$ cat src/rtl/mem_arb_pkg.sv
// mem_arb_pkg: shared types and defaults for mem_port_arbiter.
//   arb_state_t : arbiter FSM states (IDLE, SERVE, ACK)
//   owner_t     : which port owns the in-flight transaction
//   ADDR_W_DEF / DATA_W_DEF / PROT_LIMIT_DEF : parameter defaults
package mem_arb_pkg;

  localparam int unsigned ADDR_W_DEF     = 8;
  localparam int unsigned DATA_W_DEF     = 16;
  localparam logic [7:0]  PROT_LIMIT_DEF = 8'h10;

  typedef enum logic [1:0] {
    IDLE  = 2'd0,
    SERVE = 2'd1,
    ACK   = 2'd2
  } arb_state_t;

  typedef enum logic {
    OWN_IF = 1'b0,
    OWN_D  = 1'b1
  } owner_t;

endpackage

$ cat src/rtl/mem_port_arbiter.sv
// mem_port_arbiter: shares the single-ported 256x16 memory between the
// instruction-fetch port (read only) and the load/store data port.
// One transaction at a time: grant -> SERVE (memory driven) -> ACK pulse.
// Fixed priority D over IF; the port being acked is masked during ACK so
// back-to-back requests alternate.
//
// Ports:
//   clk, rst_n                     clock, async active-low reset
//   if_req/if_addr -> if_ack/if_rdata          fetch port
//   d_req/d_we/d_addr/d_wdata -> d_ack/d_rdata/d_err   data port
//   Mem_Addr, MemW_Data_f, MemW_Data_b, MemW_en -> memory
//   MemR_Data <- memory (combinational read)
//
// Build option: define MEM_ARB_WPROT_EN to block D writes below PROT_LIMIT
// (write suppressed, d_err raised with d_ack).
module mem_port_arbiter
  import mem_arb_pkg::*;
#(
  parameter int unsigned       ADDR_W     = ADDR_W_DEF,
  parameter int unsigned       DATA_W     = DATA_W_DEF,
  parameter logic [ADDR_W-1:0] PROT_LIMIT = ADDR_W'(PROT_LIMIT_DEF)
) (
  input  logic              clk,
  input  logic              rst_n,
  input  logic              if_req,
  input  logic [ADDR_W-1:0] if_addr,
  output logic              if_ack,
  output logic [DATA_W-1:0] if_rdata,
  input  logic              d_req,
  input  logic              d_we,
  input  logic [ADDR_W-1:0] d_addr,
  input  logic [DATA_W-1:0] d_wdata,
  output logic              d_ack,
  output logic [DATA_W-1:0] d_rdata,
  output logic              d_err,
  output logic [15:0]       Mem_Addr,
  output logic [7:0]        MemW_Data_f,
  output logic [7:0]        MemW_Data_b,
  output logic              MemW_en,
  input  logic [15:0]       MemR_Data
);

`ifdef MEM_ARB_WPROT_EN
  localparam bit WPROT = 1'b1;
`else
  localparam bit WPROT = 1'b0;
`endif

  arb_state_t        state_q, state_d;
  owner_t            owner_q, owner_d;
  logic [ADDR_W-1:0] addr_q, addr_d;
  logic [DATA_W-1:0] wdata_q, wdata_d;
  logic              we_q, we_d;
  logic              blocked_q, blocked_d;
  logic [DATA_W-1:0] if_rdata_q, d_rdata_q;
  logic              d_grant, if_grant;

  // State register
  always_ff @(posedge clk or negedge rst_n) begin
    if (!rst_n) state_q <= IDLE;
    else        state_q <= state_d;
  end

  // Grant and next-state logic; grants only happen outside SERVE, and in
  // ACK the port being acked is masked since its req may still be high.
  always_comb begin
    d_grant   = 1'b0;
    if_grant  = 1'b0;
    state_d   = state_q;
    owner_d   = owner_q;
    addr_d    = addr_q;
    wdata_d   = wdata_q;
    we_d      = we_q;
    blocked_d = blocked_q;
    if (state_q == SERVE) begin
      state_d = ACK;
    end else begin
      d_grant  = d_req && !(state_q == ACK && owner_q == OWN_D);
      if_grant = if_req && !(state_q == ACK && owner_q == OWN_IF) && !d_grant;
      state_d  = (d_grant || if_grant) ? SERVE : IDLE;
      if (d_grant) begin
        owner_d   = OWN_D;
        addr_d    = d_addr;
        wdata_d   = d_we ? d_wdata : '0;
        we_d      = d_we;
        blocked_d = WPROT && d_we && (d_addr < PROT_LIMIT);
      end else if (if_grant) begin
        owner_d   = OWN_IF;
        addr_d    = if_addr;
        wdata_d   = '0;
        we_d      = 1'b0;
        blocked_d = 1'b0;
      end
    end
  end

  // Latched transaction and per-port read data
  always_ff @(posedge clk or negedge rst_n) begin
    if (!rst_n) begin
      owner_q    <= OWN_IF;
      addr_q     <= '0;
      wdata_q    <= '0;
      we_q       <= 1'b0;
      blocked_q  <= 1'b0;
      if_rdata_q <= '0;
      d_rdata_q  <= '0;
    end else begin
      owner_q   <= owner_d;
      addr_q    <= addr_d;
      wdata_q   <= wdata_d;
      we_q      <= we_d;
      blocked_q <= blocked_d;
      if (state_q == SERVE) begin
        if (owner_q == OWN_IF) if_rdata_q <= MemR_Data;
        else if (!we_q)        d_rdata_q  <= MemR_Data;
      end
    end
  end

  // Outputs decoded from state so they drop asynchronously with reset
  always_comb begin
    if_ack      = (state_q == ACK) && (owner_q == OWN_IF);
    d_ack       = (state_q == ACK) && (owner_q == OWN_D);
    d_err       = d_ack && blocked_q;
    MemW_en     = (state_q == SERVE) && (owner_q == OWN_D) && we_q && !blocked_q;
    MemW_Data_f = MemW_en ? wdata_q[DATA_W-1 -: 8] : '0;
    MemW_Data_b = MemW_en ? wdata_q[7:0] : '0;
    Mem_Addr    = {{(16-ADDR_W){1'b0}}, addr_q};
    if_rdata    = if_rdata_q;
    d_rdata     = d_rdata_q;
  end

endmodule

$ cat config.mk
export PLATFORM = asap7
export DESIGN_NAME = mem_port_arbiter
export DESIGN_NICKNAME = d
export VERILOG_FILES = /design/src/rtl/mem_arb_pkg.sv /design/src/rtl/mem_port_arbiter.sv
export SDC_FILE = /design/constraint.sdc
export NUM_CORES = 1
export LEC_CHECK = 0
export BUFFER_PORTS_ARGS = -buffer_cell BUFx2_ASAP7_75t_R
export CAP_MARGIN = 5
export CELL_PAD_IN_SITES_DETAIL_PLACEMENT = 0
export CELL_PAD_IN_SITES_GLOBAL_PLACEMENT = 2
export CORE_ASPECT_RATIO = 1.4
export CORE_MARGIN = 0.5
export CORE_UTILIZATION = 30
export CORNER = BC
export CTS_BUF_LIST = BUFx8_ASAP7_75t_R
export DETAILED_ROUTE_END_ITERATION = 6
export PLACE_DENSITY = 0.76
export SETUP_SLACK_MARGIN = 10.0
export SLEW_MARGIN = 40
export SYNTH_ARGS = -nofsm -noshare
export SYNTH_HDL_FRONTEND = slang
export SYNTH_SLANG_ARGS = --single-unit
$ cat constraint.sdc
# times in ps, capacitances in fF
create_clock -name clk -period 180 [get_ports clk]
set_input_delay 0 -clock clk [delete_from_list [all_inputs] [get_ports clk]]
set_output_delay 0 -clock clk [all_outputs]
set_load 2 [all_outputs]
; ---- After elaboration in Yosys (flattened, before gate mapping)
; Index checks and enable logic that the tools add are counted.
[op_classes]
n_mul = 0
shifts = 0
n_eq_ne = 2
n_mux = 13
n_addsub = 0
n_reduce_logical = 18
bitwise_logic = 3
order_cmp = 0
div = 0
[ops]
columns = cell, count
row1 = $mux 16, 3
row2 = $mux 8, 4
row3 = $logic_and 1x1->1, 9
row4 = $mux 1, 5
row5 = $logic_not 1->1, 4
row6 = $reduce_and 2->1, 2
row7 = $not 1->1, 3
row8 = $reduce_and 3->1, 1
row9 = $eq 2x1->1 const B, 1
row10 = $eq 2x2->1 const B, 1
row11 = $mux 2, 1
row12 = $reduce_bool 2->1, 1
row13 = $logic_or 1x1->1, 1
[word_totals]
ram_bits = 0
mem_count = 0
latch_bits = 0
wordCells = 44
rom_bits = 0
regBits = 61
input_bits = 53

; ---- Depth between registers and ports, before layout
; Gate-level depths: netlist (run 1).
[depth]
ltp_word = 9
ltp_mapped = 8
ltp_nobuf = 6

; ---- Least setup slack after synthesis (run 1)
; Ideal clock, no wire load.
[synth_timing]
path_type = reg2reg
from = register state_q[1]
to = register wdata_q[10]
path_buffers = 2
synth_period_minus_slack_ps = 177.9
arrival_time_ps = 163.3
path_stages_with_launch = 8
path_slack_ps = 2.1
path_cell_list = DFFASRHQNx1 -> NAND2x2 -> INVx3 -> AO221x1 -> BUFx6f -> BUFx4f -> NAND2x1 -> OA21x2
[synth_between]
elab_chain_len = 8
elab_cells_between_ends = 14
[synth_rtl]
columns = item, line
row1 = from (decl), mem_port_arbiter.sv:49  ; arb_state_t state_q, state_d;
row2 = from (signal assigned), mem_port_arbiter.sv:61  ; else state_q <= state_d;
row3 = $eq 2x2->1, "mem_port_arbiter.sv:78, mem_port_arbiter.sv:79"
row4 = $logic_and 1x1->1, mem_port_arbiter.sv:78  ; d_grant = d_req && !(state_q == ACK && owner_q == OWN_D);
row5 = $logic_not 1->1, mem_port_arbiter.sv:78
row6 = $logic_and 1x1->1, mem_port_arbiter.sv:78
row7 = $logic_not 1->1, mem_port_arbiter.sv:79  ; if_grant = if_req && !(state_q == ACK && owner_q == OWN_IF) && !d_grant;
row8 = $logic_and 1x1->1, mem_port_arbiter.sv:79
row9 = $reduce_bool 2->1 (no line), -
row10 = $reduce_and 2->1 (no line), -
row11 = to (signal assigned), mem_port_arbiter.sv:110  ; wdata_q <= wdata_d;
row12 = to (decl), mem_port_arbiter.sv:52  ; logic [DATA_W-1:0] wdata_q, wdata_d;
; Several ways; a longest one is shown, not always the timed one.
; A chain may end at the register's enable or synchronous reset.

; ---- Final worst setup path (run 1)
[layout_timing]
from = register state_q[0]
to = output MemW_Data_f[6]
[layout_between]
elab_chain_len = 5
[layout_rtl]
columns = item, line
row1 = $eq 2x1->1, mem_port_arbiter.sv:125  ; MemW_en = (state_q == SERVE) && (owner_q == OWN_D) && we_q && !blocked_q;
row2 = $logic_and 1x1->1 (3 in series), mem_port_arbiter.sv:125
row3 = $mux 8, mem_port_arbiter.sv:126  ; MemW_Data_f = MemW_en ? wdata_q[DATA_W-1 -: 8] : '0;
row4 = to (decl), mem_port_arbiter.sv:37  ; output logic [7:0] MemW_Data_f,
; Every way passes these cells.

==> results.py, run 1 <==
metrics = {
    "detailed_routing": {
        "ant_nets": 0,
        "vias": 3653,
        "m3_wirelength_um": 536,
        "wl_m4_um": 70,
        "post_drt_wl_per_cell_um": 1.399,
        "wl_um": 1003,
        "route.detailed.drc": 0,
        "via_per_inst": 5.095,
        "wl_m2_um": 352,
        "highest_layer": "M5",
        "first_pass_iters": 3,
        "drt_iter0_drc": 54,
    },
    "synth": {
        "synth_area_leaders": "DFFASRHQNx1 (52%), OA21x2 (9.6%), NAND2x1 (6.6%)",
        "yosysWarningCount": 1,
        "synth_ff_type": "DFFASRHQNx1",
        "synth_commonest_cells": "DFFASRHQNx1 (60), INVx1 (47), OA21x2 (41)",
        "synthArstFlopShare": 1.000,
        "synth.most_common_cell": "DFFASRHQNx1",
        "yosysTopAreaCell": "DFFASRHQNx1",
        "syn_area_per_cell_um2": 0.1411,
        "yosys.area.top_type_share": 0.5233,
        "yosysSeqAreaShare": 0.5233,
        "synth_seq_cells": 60,
        "synth_area_um2": 43.46,
        "netlist_instances": 308,
        "ys_types": 21,
    },
    "cts": {
        "cts_buffer_depth": 2,
        "cts_buffers": 9,
        "cts_tree": "done",
        "clk_latency_ps": 39,
        "h-tree-depth": 3,
        "cts_root_buffer": "BUFx8",
        "clk_pin_slew_ps": 10,
        "clock_sinks": 60,
    },
    "place": {
        "dpl.hpwl_um": 655.2,
        "portBuffers": 111,
        "gp_congestion": 0.5194,
    },
    "grt": {
        "grt_pass1_vias": 3911,
        "grtUsageTotal": 0.07646,
        "grt_pass1_wl_um": 1665,
        "overflow": 0,
        "grt_max_degree": 61,
    },
    "pwr": {
        "power_frac_comb": 0.524,
        "swShare": 0.3523,
        "pwr-share-clk": 0.136,
        "switching_power_w": 0.001130,
        "power_density_nw_per_um2": 45850,
        "ir_drop_mv": 14.04,
        "seqPwrFrac": 0.340,
        "power_leakage_nw": 36.29,
        "internal_power_w": 0.002078,
    },
    "sta": {
        "slew_headroom": 0.5919,
        "final.setup_skew_ps": 1.624,
        "layout_setup_ws_ps": -11.37,
        "setup_violations": 49,
        "min_period_over_period": 1.063,
        "finalCriticalPeriod_ps": 191.4,
        "rsz0062_at_grt": "true",
        "fmax_mhz": 5226,
        "max_slew.worst_pin.slew_ps": 130.6,
        "whs_ps": -5.798,
        "slew_viol_final": 0,
        "hold_viol_final": 15,
    },
    "worst_setup_path": {
        "cp_max_fo": 8,
        "required_ps": 180,
        "timing.rr.end": "addr_q[6]",
        "reg2reg_from": "state_q[1]",
        "rrSetupSlack_ps": -9,
        "worstSetupEndpointType": "primary output",
        "critical_path_class": "reg2out",
        "rr_worst_depth": 7,
        "start_kind": "register",
        "worst_ep_arrival_time_ps": 191,
    },
    "layout": {
        "layout-drive-gt1-share": 0.5498,
        "syn_to_final_growth_pct": 60.99,
        "multi_input_area_um2": 16.68,
        "final-seq-area_um2": 22.74,
        "final_nets": 663,
        "utilization": 0.4935,
        "fillers": 779,
        "antenna_cells": 0,
    },
    "floorplanning": {
        "core_um2": 141.8,
        "die_x_um": 11.17,
        "dieArea_um2": 170.3,
        "die_h_um": 15.24,
        "start_util": 0.3066,
        "io_pins": 121,
        "row_count": 52,
    },
    "job": {
        "drv_cap": 0,
    },
    "min_path": {
        "hp-class": "in2async",
    },
    "status": {
        "run_status": "finished, violations left",
        "violations": "hold timing, setup timing",
    },
}
==> placed cells by master, fill, tap and decap left out, drive strengths merged <==
| master | instances |
|---|---|
| TIELO | 9 |
| INV | 54 |
| OR3 | 4 |
| DFFASRHQN | 60 |
| BUF | 262 |
| TIEHI | 60 |
| NOR2 | 32 |
| AND3 | 18 |
| AO32 | 1 |
| OA21 | 41 |
| NAND2 | 34 |
| AND2 | 10 |
| AO21 | 18 |
| AO221 | 9 |
| AND4 | 1 |
==> stage by stage <==
step | cells | total power, W | instance area, um^2 | setup slack, ps | setup TNS [ps]
finish | 717 | 0.003208 | 69.97 | -11.37 | -397.6
global route | 717 | 0.003332 | 69.97 | -19.49 | -721.2
detailed placement | 576 | 0.002491 | 56.72 | -0.1249 | -0.2990
CTS | 714 | 0.003177 | 69.21 | -12.50 | -383.0
floorplan | 375 | 0.002161 | 46.48 | 5.735 | 0
global placement | 576 | 0.002483 | 56.72 | 1.120 | 0
==> repair_timing <==
| item | 4_1_cts | 5_1_grt |
|---|---|---|
| hold buffers | 107 | 1 |
| resized for setup | 51 | 10 |
| setup buffers | 9 | 2 |
| cloned | 8 | 0 |
| endpoints found under the hold margin | 118 | 1 |
| pin swaps | 4 | 1 |
| setup endpoints to repair | 49 | 60 |
==> metal layers <==
| layer | global-route usage | vias to the layer above |
|---|---|---|
| M1 | - | 1493 |
| M2 | 0.1500 | 1910 |
| M3 | 0.1714 | 181 |
| M4 | 0.02268 | 69 |
| M5 | 0.02592 | 0 |
| M6 | 0 | 0 |
| M7 | 0 | - |
==> cell families after synthesis <==
logic type | count (synthesis) | share of synthesized area
buffers and inverters | 78 | 0.1084
AOI/OAI and AO/OA | 69 | 0.1654
and+or+nand+nor | 99 | 0.2009
DFF | 60 | 0.5233
other | 2 | 0.002013
==> area by class of cell <==
cell class                      count  share of cell area
Sequential cell                    60              0.3251
Timing Repair Buffer              252              0.2890
Multi-Input combinational cell    168              0.2384
Tap cell                          104             0.04334
Tie cell                           69             0.04313
Inverter                           50             0.03292
Clock buffer                       10             0.02501
Clock inverter                      4            0.003126
==> sequential cells by signal, indices dropped and copies added (netlist names) <==
| signal | cells |
|---|---|
| d_rdata | 16 |
| if_rdata | 16 |
| wdata_q | 16 |
| addr_q | 8 |
| state_q | 2 |
| owner_q | 1 |
| we_q | 1 |
==> worst max-delay path, cell delays in order, from the launching register on <==
cell         delay [ps]
DFFASRHQNx1          47
INVx3                11
NAND2x2               7
BUFx3                14
OR3x2                29
BUFx6f               19
NOR2x1                8
BUFx3                14
==> worst max-delay path by stage <==
stage | start | end | slack (ps) | depth (start not counted)
5_1_grt | state_q[0] | MemW_Data_b[2] | -19 | 7
2_1_floorplan | state_q[1] | wdata_q[12] | 6 | 7
4_1_cts | state_q[0] | MemW_Data_f[6] | -13 | 7
3_3_place_gp | owner_q | addr_q[6] | 1 | 5
3_5_place_dp | state_q[1] | addr_q[6] | -0.1 | 5
6_report | state_q[0] | MemW_Data_f[6] | -11 | 7
==> power groups by stage <==
stage,logic [W],clock network (W),registers (W)
finish,0.00168,0.000436,0.00109
global route,0.00176,0.000461,0.00111
CTS,0.00165,0.000445,0.00108
detailed placement,0.00141,0,0.00108
global placement,0.00140,0,0.00109
floorplan,0.00110,0,0.00107
(Power assumes the default switching activity.)
==> inputs of run 2 (changes only) <==
SETUP_SLACK_MARGIN = default   (was 10.0)
==> results.py, run 2 (synthesis results as in run 1) <==
metrics = {
    "grt": {
        "busiest_layer": "M3",
        "m3_usage": 0.1502,
        "grt_max_degree": 32,
        "grt_pass1_vias": 3753,
        "m2_usage": 0.1500,
        "overflow": 0,
        "grt_pass1_wl_um": 1593,
        "grt_use_m4": 0.02627,
        "grtUsageTotal": 0.07237,
    },
    "cts": {
        "clock_sinks": 60,
        "clk_latency_ps": 39,
        "clk_pin_slew_ps": 11,
        "cts_tree": "done",
        "h-tree-depth": 3,
        "cts_buffer_depth": 2,
        "cts_root_buffer": "BUFx8",
        "cts_buffers": 9,
    },
    "detailed_routing": {
        "vias": 3779,
        "ant_nets": 0,
        "via_per_inst": 5.198,
        "drt_iter0_drc": 82,
        "post_drt_wl_per_cell_um": 1.420,
        "wl_um": 1032,
        "first_pass_iters": 2,
        "route.detailed.drc": 0,
    },
    "worst_setup_path": {
        "worst_ep_arrival_time_ps": 193,
        "required_ps": 180,
        "cpMostUsedCell": "BUFx6f",
        "worstSetupEndpointType": "primary output",
        "worst-path-buf-inv": 4,
        "reg2reg_from": "state_q[0]",
        "crit_start": "state_q[0]",
        "start_kind": "register",
        "slowest_stage": "DFFASRHQNx1",
        "slowest_delay_ps": 48,
        "crit_chain": "INVx3 > NAND2x2 > BUFx6f > OR3x2 > BUFx6f > NOR2x1 > BUFx3",
        "cp_top_family": "buffers and inverters",
        "critical_path_class": "reg2out",
        "cp_max_fo": 8,
    },
    "min_path": {
        "holdCritStartpoint": "MemR_Data[9]",
        "hp-class": "in2reg",
    },
    "floorplanning": {
        "io_pins": 121,
        "die_h_um": 15.24,
        "start_util": 0.3066,
        "core_um2": 141.8,
        "die_x_um": 11.17,
        "dieArea_um2": 170.3,
        "row_count": 52,
    },
    "place": {
        "placed_area_um2": 56.98,
        "gp_congestion": 0.5272,
        "portBuffers": 111,
        "dpl.hpwl_um": 693,
    },
    "sta": {
        "final.setup_skew_ps": 1.574,
        "fmax_mhz": 5173,
        "slew_viol_final": 0,
        "finalCriticalPeriod_ps": 193.3,
        "max_slew.worst_pin.slew_ps": 83.91,
        "rsz0062_at_grt": "true",
        "layout_setup_ws_ps": -13.31,
        "setup-tns-final_ps": -451.8,
        "min_period_over_period": 1.074,
        "whs_ps": 1.059,
        "hold_viol_final": 0,
        "slew_headroom": 0.7378,
        "setup_violations": 41,
    },
    "status": {
        "violations": "setup timing",
        "run_status": "finished, violations left",
    },
    "layout": {
        "final_common_cell": "BUFx2",
        "final_cell_mix": "BUFx2 (214), DFFASRHQNx1 (60), TIEHIx1 (60)",
        "antenna_cells": 0,
        "final_nets": 672,
        "syn_to_final_growth_pct": 61.62,
        "layout-drive-gt1-share": 0.5441,
        "stdcell_area_um2": 70.25,
        "utilization": 0.4955,
    },
    "job": {
        "drv_cap": 0,
    },
    "pwr": {
        "power_leakage_nw": 35.83,
        "ir_drop_mv": 10.33,
        "power_density_nw_per_um2": 46570,
    },
}
==> run 2: worst paths after layout <==
check	end	slack, ps	cells past startpoint
min in group asynchronous	wdata_q[0]	10	6
min reg2reg	d_rdata[14]	48	2
max in group asynchronous	we_q	114	7
min	d_rdata[9]	1	4
max reg2reg	addr_q[3]	-13	8
max	MemW_Data_f[4]	-13	7
==> run 2: worst reg2reg max path: cells and delay by family (launching register included) <==
kind / cells / stage delay, ps
buffers and inverters: 4 / 54
flip-flops: 1 / 47
AO/OA/AOI/OAI: 3 / 76
AND/OR/NAND/NOR: 1 / 11
==> run 2: layout make-up <==
type                       count  area, um^2
clock buffer                  12       2.100
tie                           69       3.018
sequential                    60       22.74
fill                         799       71.53
timing repair buffer         261       20.59
inverter                      50       2.333
multi-input combinational    168       16.27
clock inverter                 3      0.1604
tap                          104       3.033
==> run 2: routing by layer <==
layer | part of all wire | routed length, um
M2 | 0.37 | 379
M3 | 0.52 | 538
M4 | 0.073 | 75
M5 | 0.039 | 40
M6 | 0 | 0
M7 | 0 | 0
==> run 2: what timing repair did <==
| item | in CTS | in global routing |
|---|---|---|
| pin swaps | 3 | 2 |
| gates cloned | 2 | 6 |
| hold buffers | 116 | 2 |
| gates resized for setup | 34 | 16 |
| setup endpoints to repair | 17 | 60 |
| endpoints found under the hold margin | 118 | 2 |
| setup buffers | 3 | 5 |
==> run 2: per-stage QoR <==
| step | worst slack, ps | instances | total power [W] |
|---|---|---|---|
| finish | -13.31 | 727 | 0.003272 |
| global route | -20.50 | 727 | 0.003392 |
| CTS | -17.19 | 715 | 0.003187 |
| detailed placement | 3.886 | 579 | 0.002497 |
| global placement | 5.293 | 579 | 0.002488 |
| floorplan | 2.053 | 375 | 0.002152 |
==> run 2: power breakdown <==
part | internal, W | leakage [nW] | total (W) | switching (W)
sequential | 0.000891 | 7.09 | 0.00108 | 0.000189
combinational | 0.000949 | 26.8 | 0.00170 | 0.000754
clock | 0.000304 | 1.91 | 0.000488 | 0.000184
==> inputs of run 3 (changes only) <==
CAP_MARGIN = 20   (was 5)
CTS_CLUSTER_DIAMETER = 40   (was default)
SETUP_SLACK_MARGIN = 5.0   (was default)
==> results.py, run 3 (synthesis results as in run 1) <==
metrics = {
    "worst_setup_path": {
        "worst-path-buf-inv": 4,
        "crit_chain": "INVx3 > NAND2x2 > BUFx6f > OR3x2 > BUFx6f > NOR2x1 > BUFx3",
        "crit_start": "state_q[0]",
        "reg2reg_from": "state_q[0]",
        "required_ps": 180,
        "cpMostUsedCell": "BUFx6f",
        "start_kind": "register",
        "worstSetupEndpointType": "primary output",
        "worst_ep_arrival_time_ps": 198,
        "cp_top_family": "buffers and inverters",
        "critical_path_class": "reg2out",
        "slowest_stage": "DFFASRHQNx1",
        "cp_max_fo": 5,
        "slowest_delay_ps": 50,
    },
    "layout": {
        "syn_to_final_growth_pct": 63.47,
        "layout.cells.non_filler": 725,
        "final_nets": 671,
        "antenna_cells": 0,
        "final_common_cell": "BUFx2",
        "layout-drive-gt1-share": 0.5556,
        "stdcell_area_um2": 71.05,
        "final_cell_mix": "BUFx2 (209), DFFASRHQNx1 (60), TIEHIx1 (60)",
    },
    "detailed_routing": {
        "ant_nets": 0,
        "via_per_inst": 5.263,
        "route.detailed.drc": 0,
        "wl_um": 1063,
        "post_drt_wl_per_cell_um": 1.466,
        "vias": 3816,
        "first_pass_iters": 2,
        "drt_iter0_drc": 104,
    },
    "min_path": {
        "holdCritStartpoint": "MemR_Data[15]",
        "hp-class": "in2reg",
    },
    "sta": {
        "rsz0062_at_grt": "true",
        "max_slew.worst_pin.slew_ps": 76.57,
        "finalCriticalPeriod_ps": 198.0,
        "slew_viol_final": 0,
        "layout_setup_ws_ps": -17.96,
        "hold_viol_final": 0,
        "fmax_mhz": 5051,
        "min_period_over_period": 1.100,
        "setup_violations": 56,
        "final.setup_skew_ps": 1.524,
        "slew_headroom": 0.7607,
    },
    "place": {
        "dpl.hpwl_um": 654.6,
        "gp_congestion": 0.5201,
        "portBuffers": 111,
        "placed_area_um2": 56.69,
        "placed_cells": 577,
    },
    "floorplanning": {
        "dieArea_um2": 170.3,
        "core_um2": 141.8,
        "start_util": 0.3066,
        "die_h_um": 15.24,
        "io_pins": 121,
        "die_x_um": 11.17,
        "row_count": 52,
    },
    "status": {
        "violations": "setup timing",
        "run_status": "finished, violations left",
    },
    "grt": {
        "grt_pass1_vias": 3617,
        "grt_max_degree": 45,
        "grt_pass1_wl_um": 1594,
        "grtUsageTotal": 0.07370,
        "overflow": 0,
    },
    "cts": {
        "cts_tree": "done",
        "clk_pin_slew_ps": 10,
        "cts_buffers": 9,
        "cts_root_buffer": "BUFx8",
        "clk_latency_ps": 39,
        "h-tree-depth": 3,
        "cts_buffer_depth": 2,
        "clock_sinks": 60,
    },
    "pwr": {
        "power_leakage_nw": 37.24,
        "power_density_nw_per_um2": 46350,
        "ir_drop_mv": 13.12,
    },
    "job": {
        "drv_cap": 0,
    },
}
run 3: tightest hold or removal path: cells and delay by family:
kind	cells	cell delay, ps
AOI/OAI and AO/OA	1	16
buffers and inverters	3	35
run 3: what timing repair did:
item	in CTS	in global routing
pin swaps	7	2
setup buffers	4	4
gates cloned	4	7
setup endpoints to repair	42	65
endpoints found under the hold margin	74	4
hold buffers	111	4
resized for setup	46	26
run 3: per-stage QoR:
| step | hold slack [ps] | total power (W) | worst slack, ps | utilization | setup TNS [ps] |
|---|---|---|---|---|---|
| final | 0.1772 | 0.003293 | -17.96 | 0.5011 | -589.6 |
| after CTS | 0.03098 | 0.003161 | -16.59 | 0.4851 | -466.9 |
| after detailed placement | 6.963 | 0.002483 | -3.631 | 0.3998 | -26.25 |
| after floorplan | -16.90 | 0.002158 | 5.066 | - | 0 |
| after global routing | 0.02544 | 0.003404 | -24.05 | 0.5011 | -863.6 |
| after global placement | 6.990 | 0.002476 | -1.399 | 0.3998 | -9.091 |
run 3: path summary, 6_finish.rpt:
| path | slack [ps] | to | cells past startpoint |
|---|---|---|---|
| hold / removal | 0.2 | d_rdata[15] | 4 |
| min in group asynchronous | 4 | owner_q | 4 |
| setup reg to reg | -13 | addr_q[2] | 8 |
| hold reg to reg | 48 | d_rdata[0] | 2 |
| setup / recovery | -18 | MemW_Data_b[2] | 7 |
| max in group asynchronous | 153 | if_rdata[3] | 4 |
run 3: cell type report:
| cell class | instances | area [um^2] |
|---|---|---|
| Tap cell | 104 | 3.033 |
| Clock buffer | 10 | 1.750 |
| Tie cell | 69 | 3.018 |
| Sequential cell | 60 | 22.74 |
| Multi-Input combinational cell | 168 | 16.80 |
| Fill cell | 806 | 70.73 |
| Inverter | 50 | 2.304 |
| Clock inverter | 4 | 0.2187 |
| Timing Repair Buffer | 260 | 21.18 |
run 3: metal layers:
layer	global-route usage	routed length (um)	vias to the layer above
M4	0.02674	74	67
M1	-	-	1509
M2	0.1386	365	2043
M5	0.02422	36	0
M3	0.1668	587	197
M6	0	0	0
M7	0	0	-
run 3: power breakdown:
part	internal [W]	switching, W	total (W)
Clock	0.000256	0.000184	0.000440
Combinational	0.000985	0.000775	0.00176
Sequential	0.000891	0.000201	0.00109
Total	0.00213	0.00116	0.00329
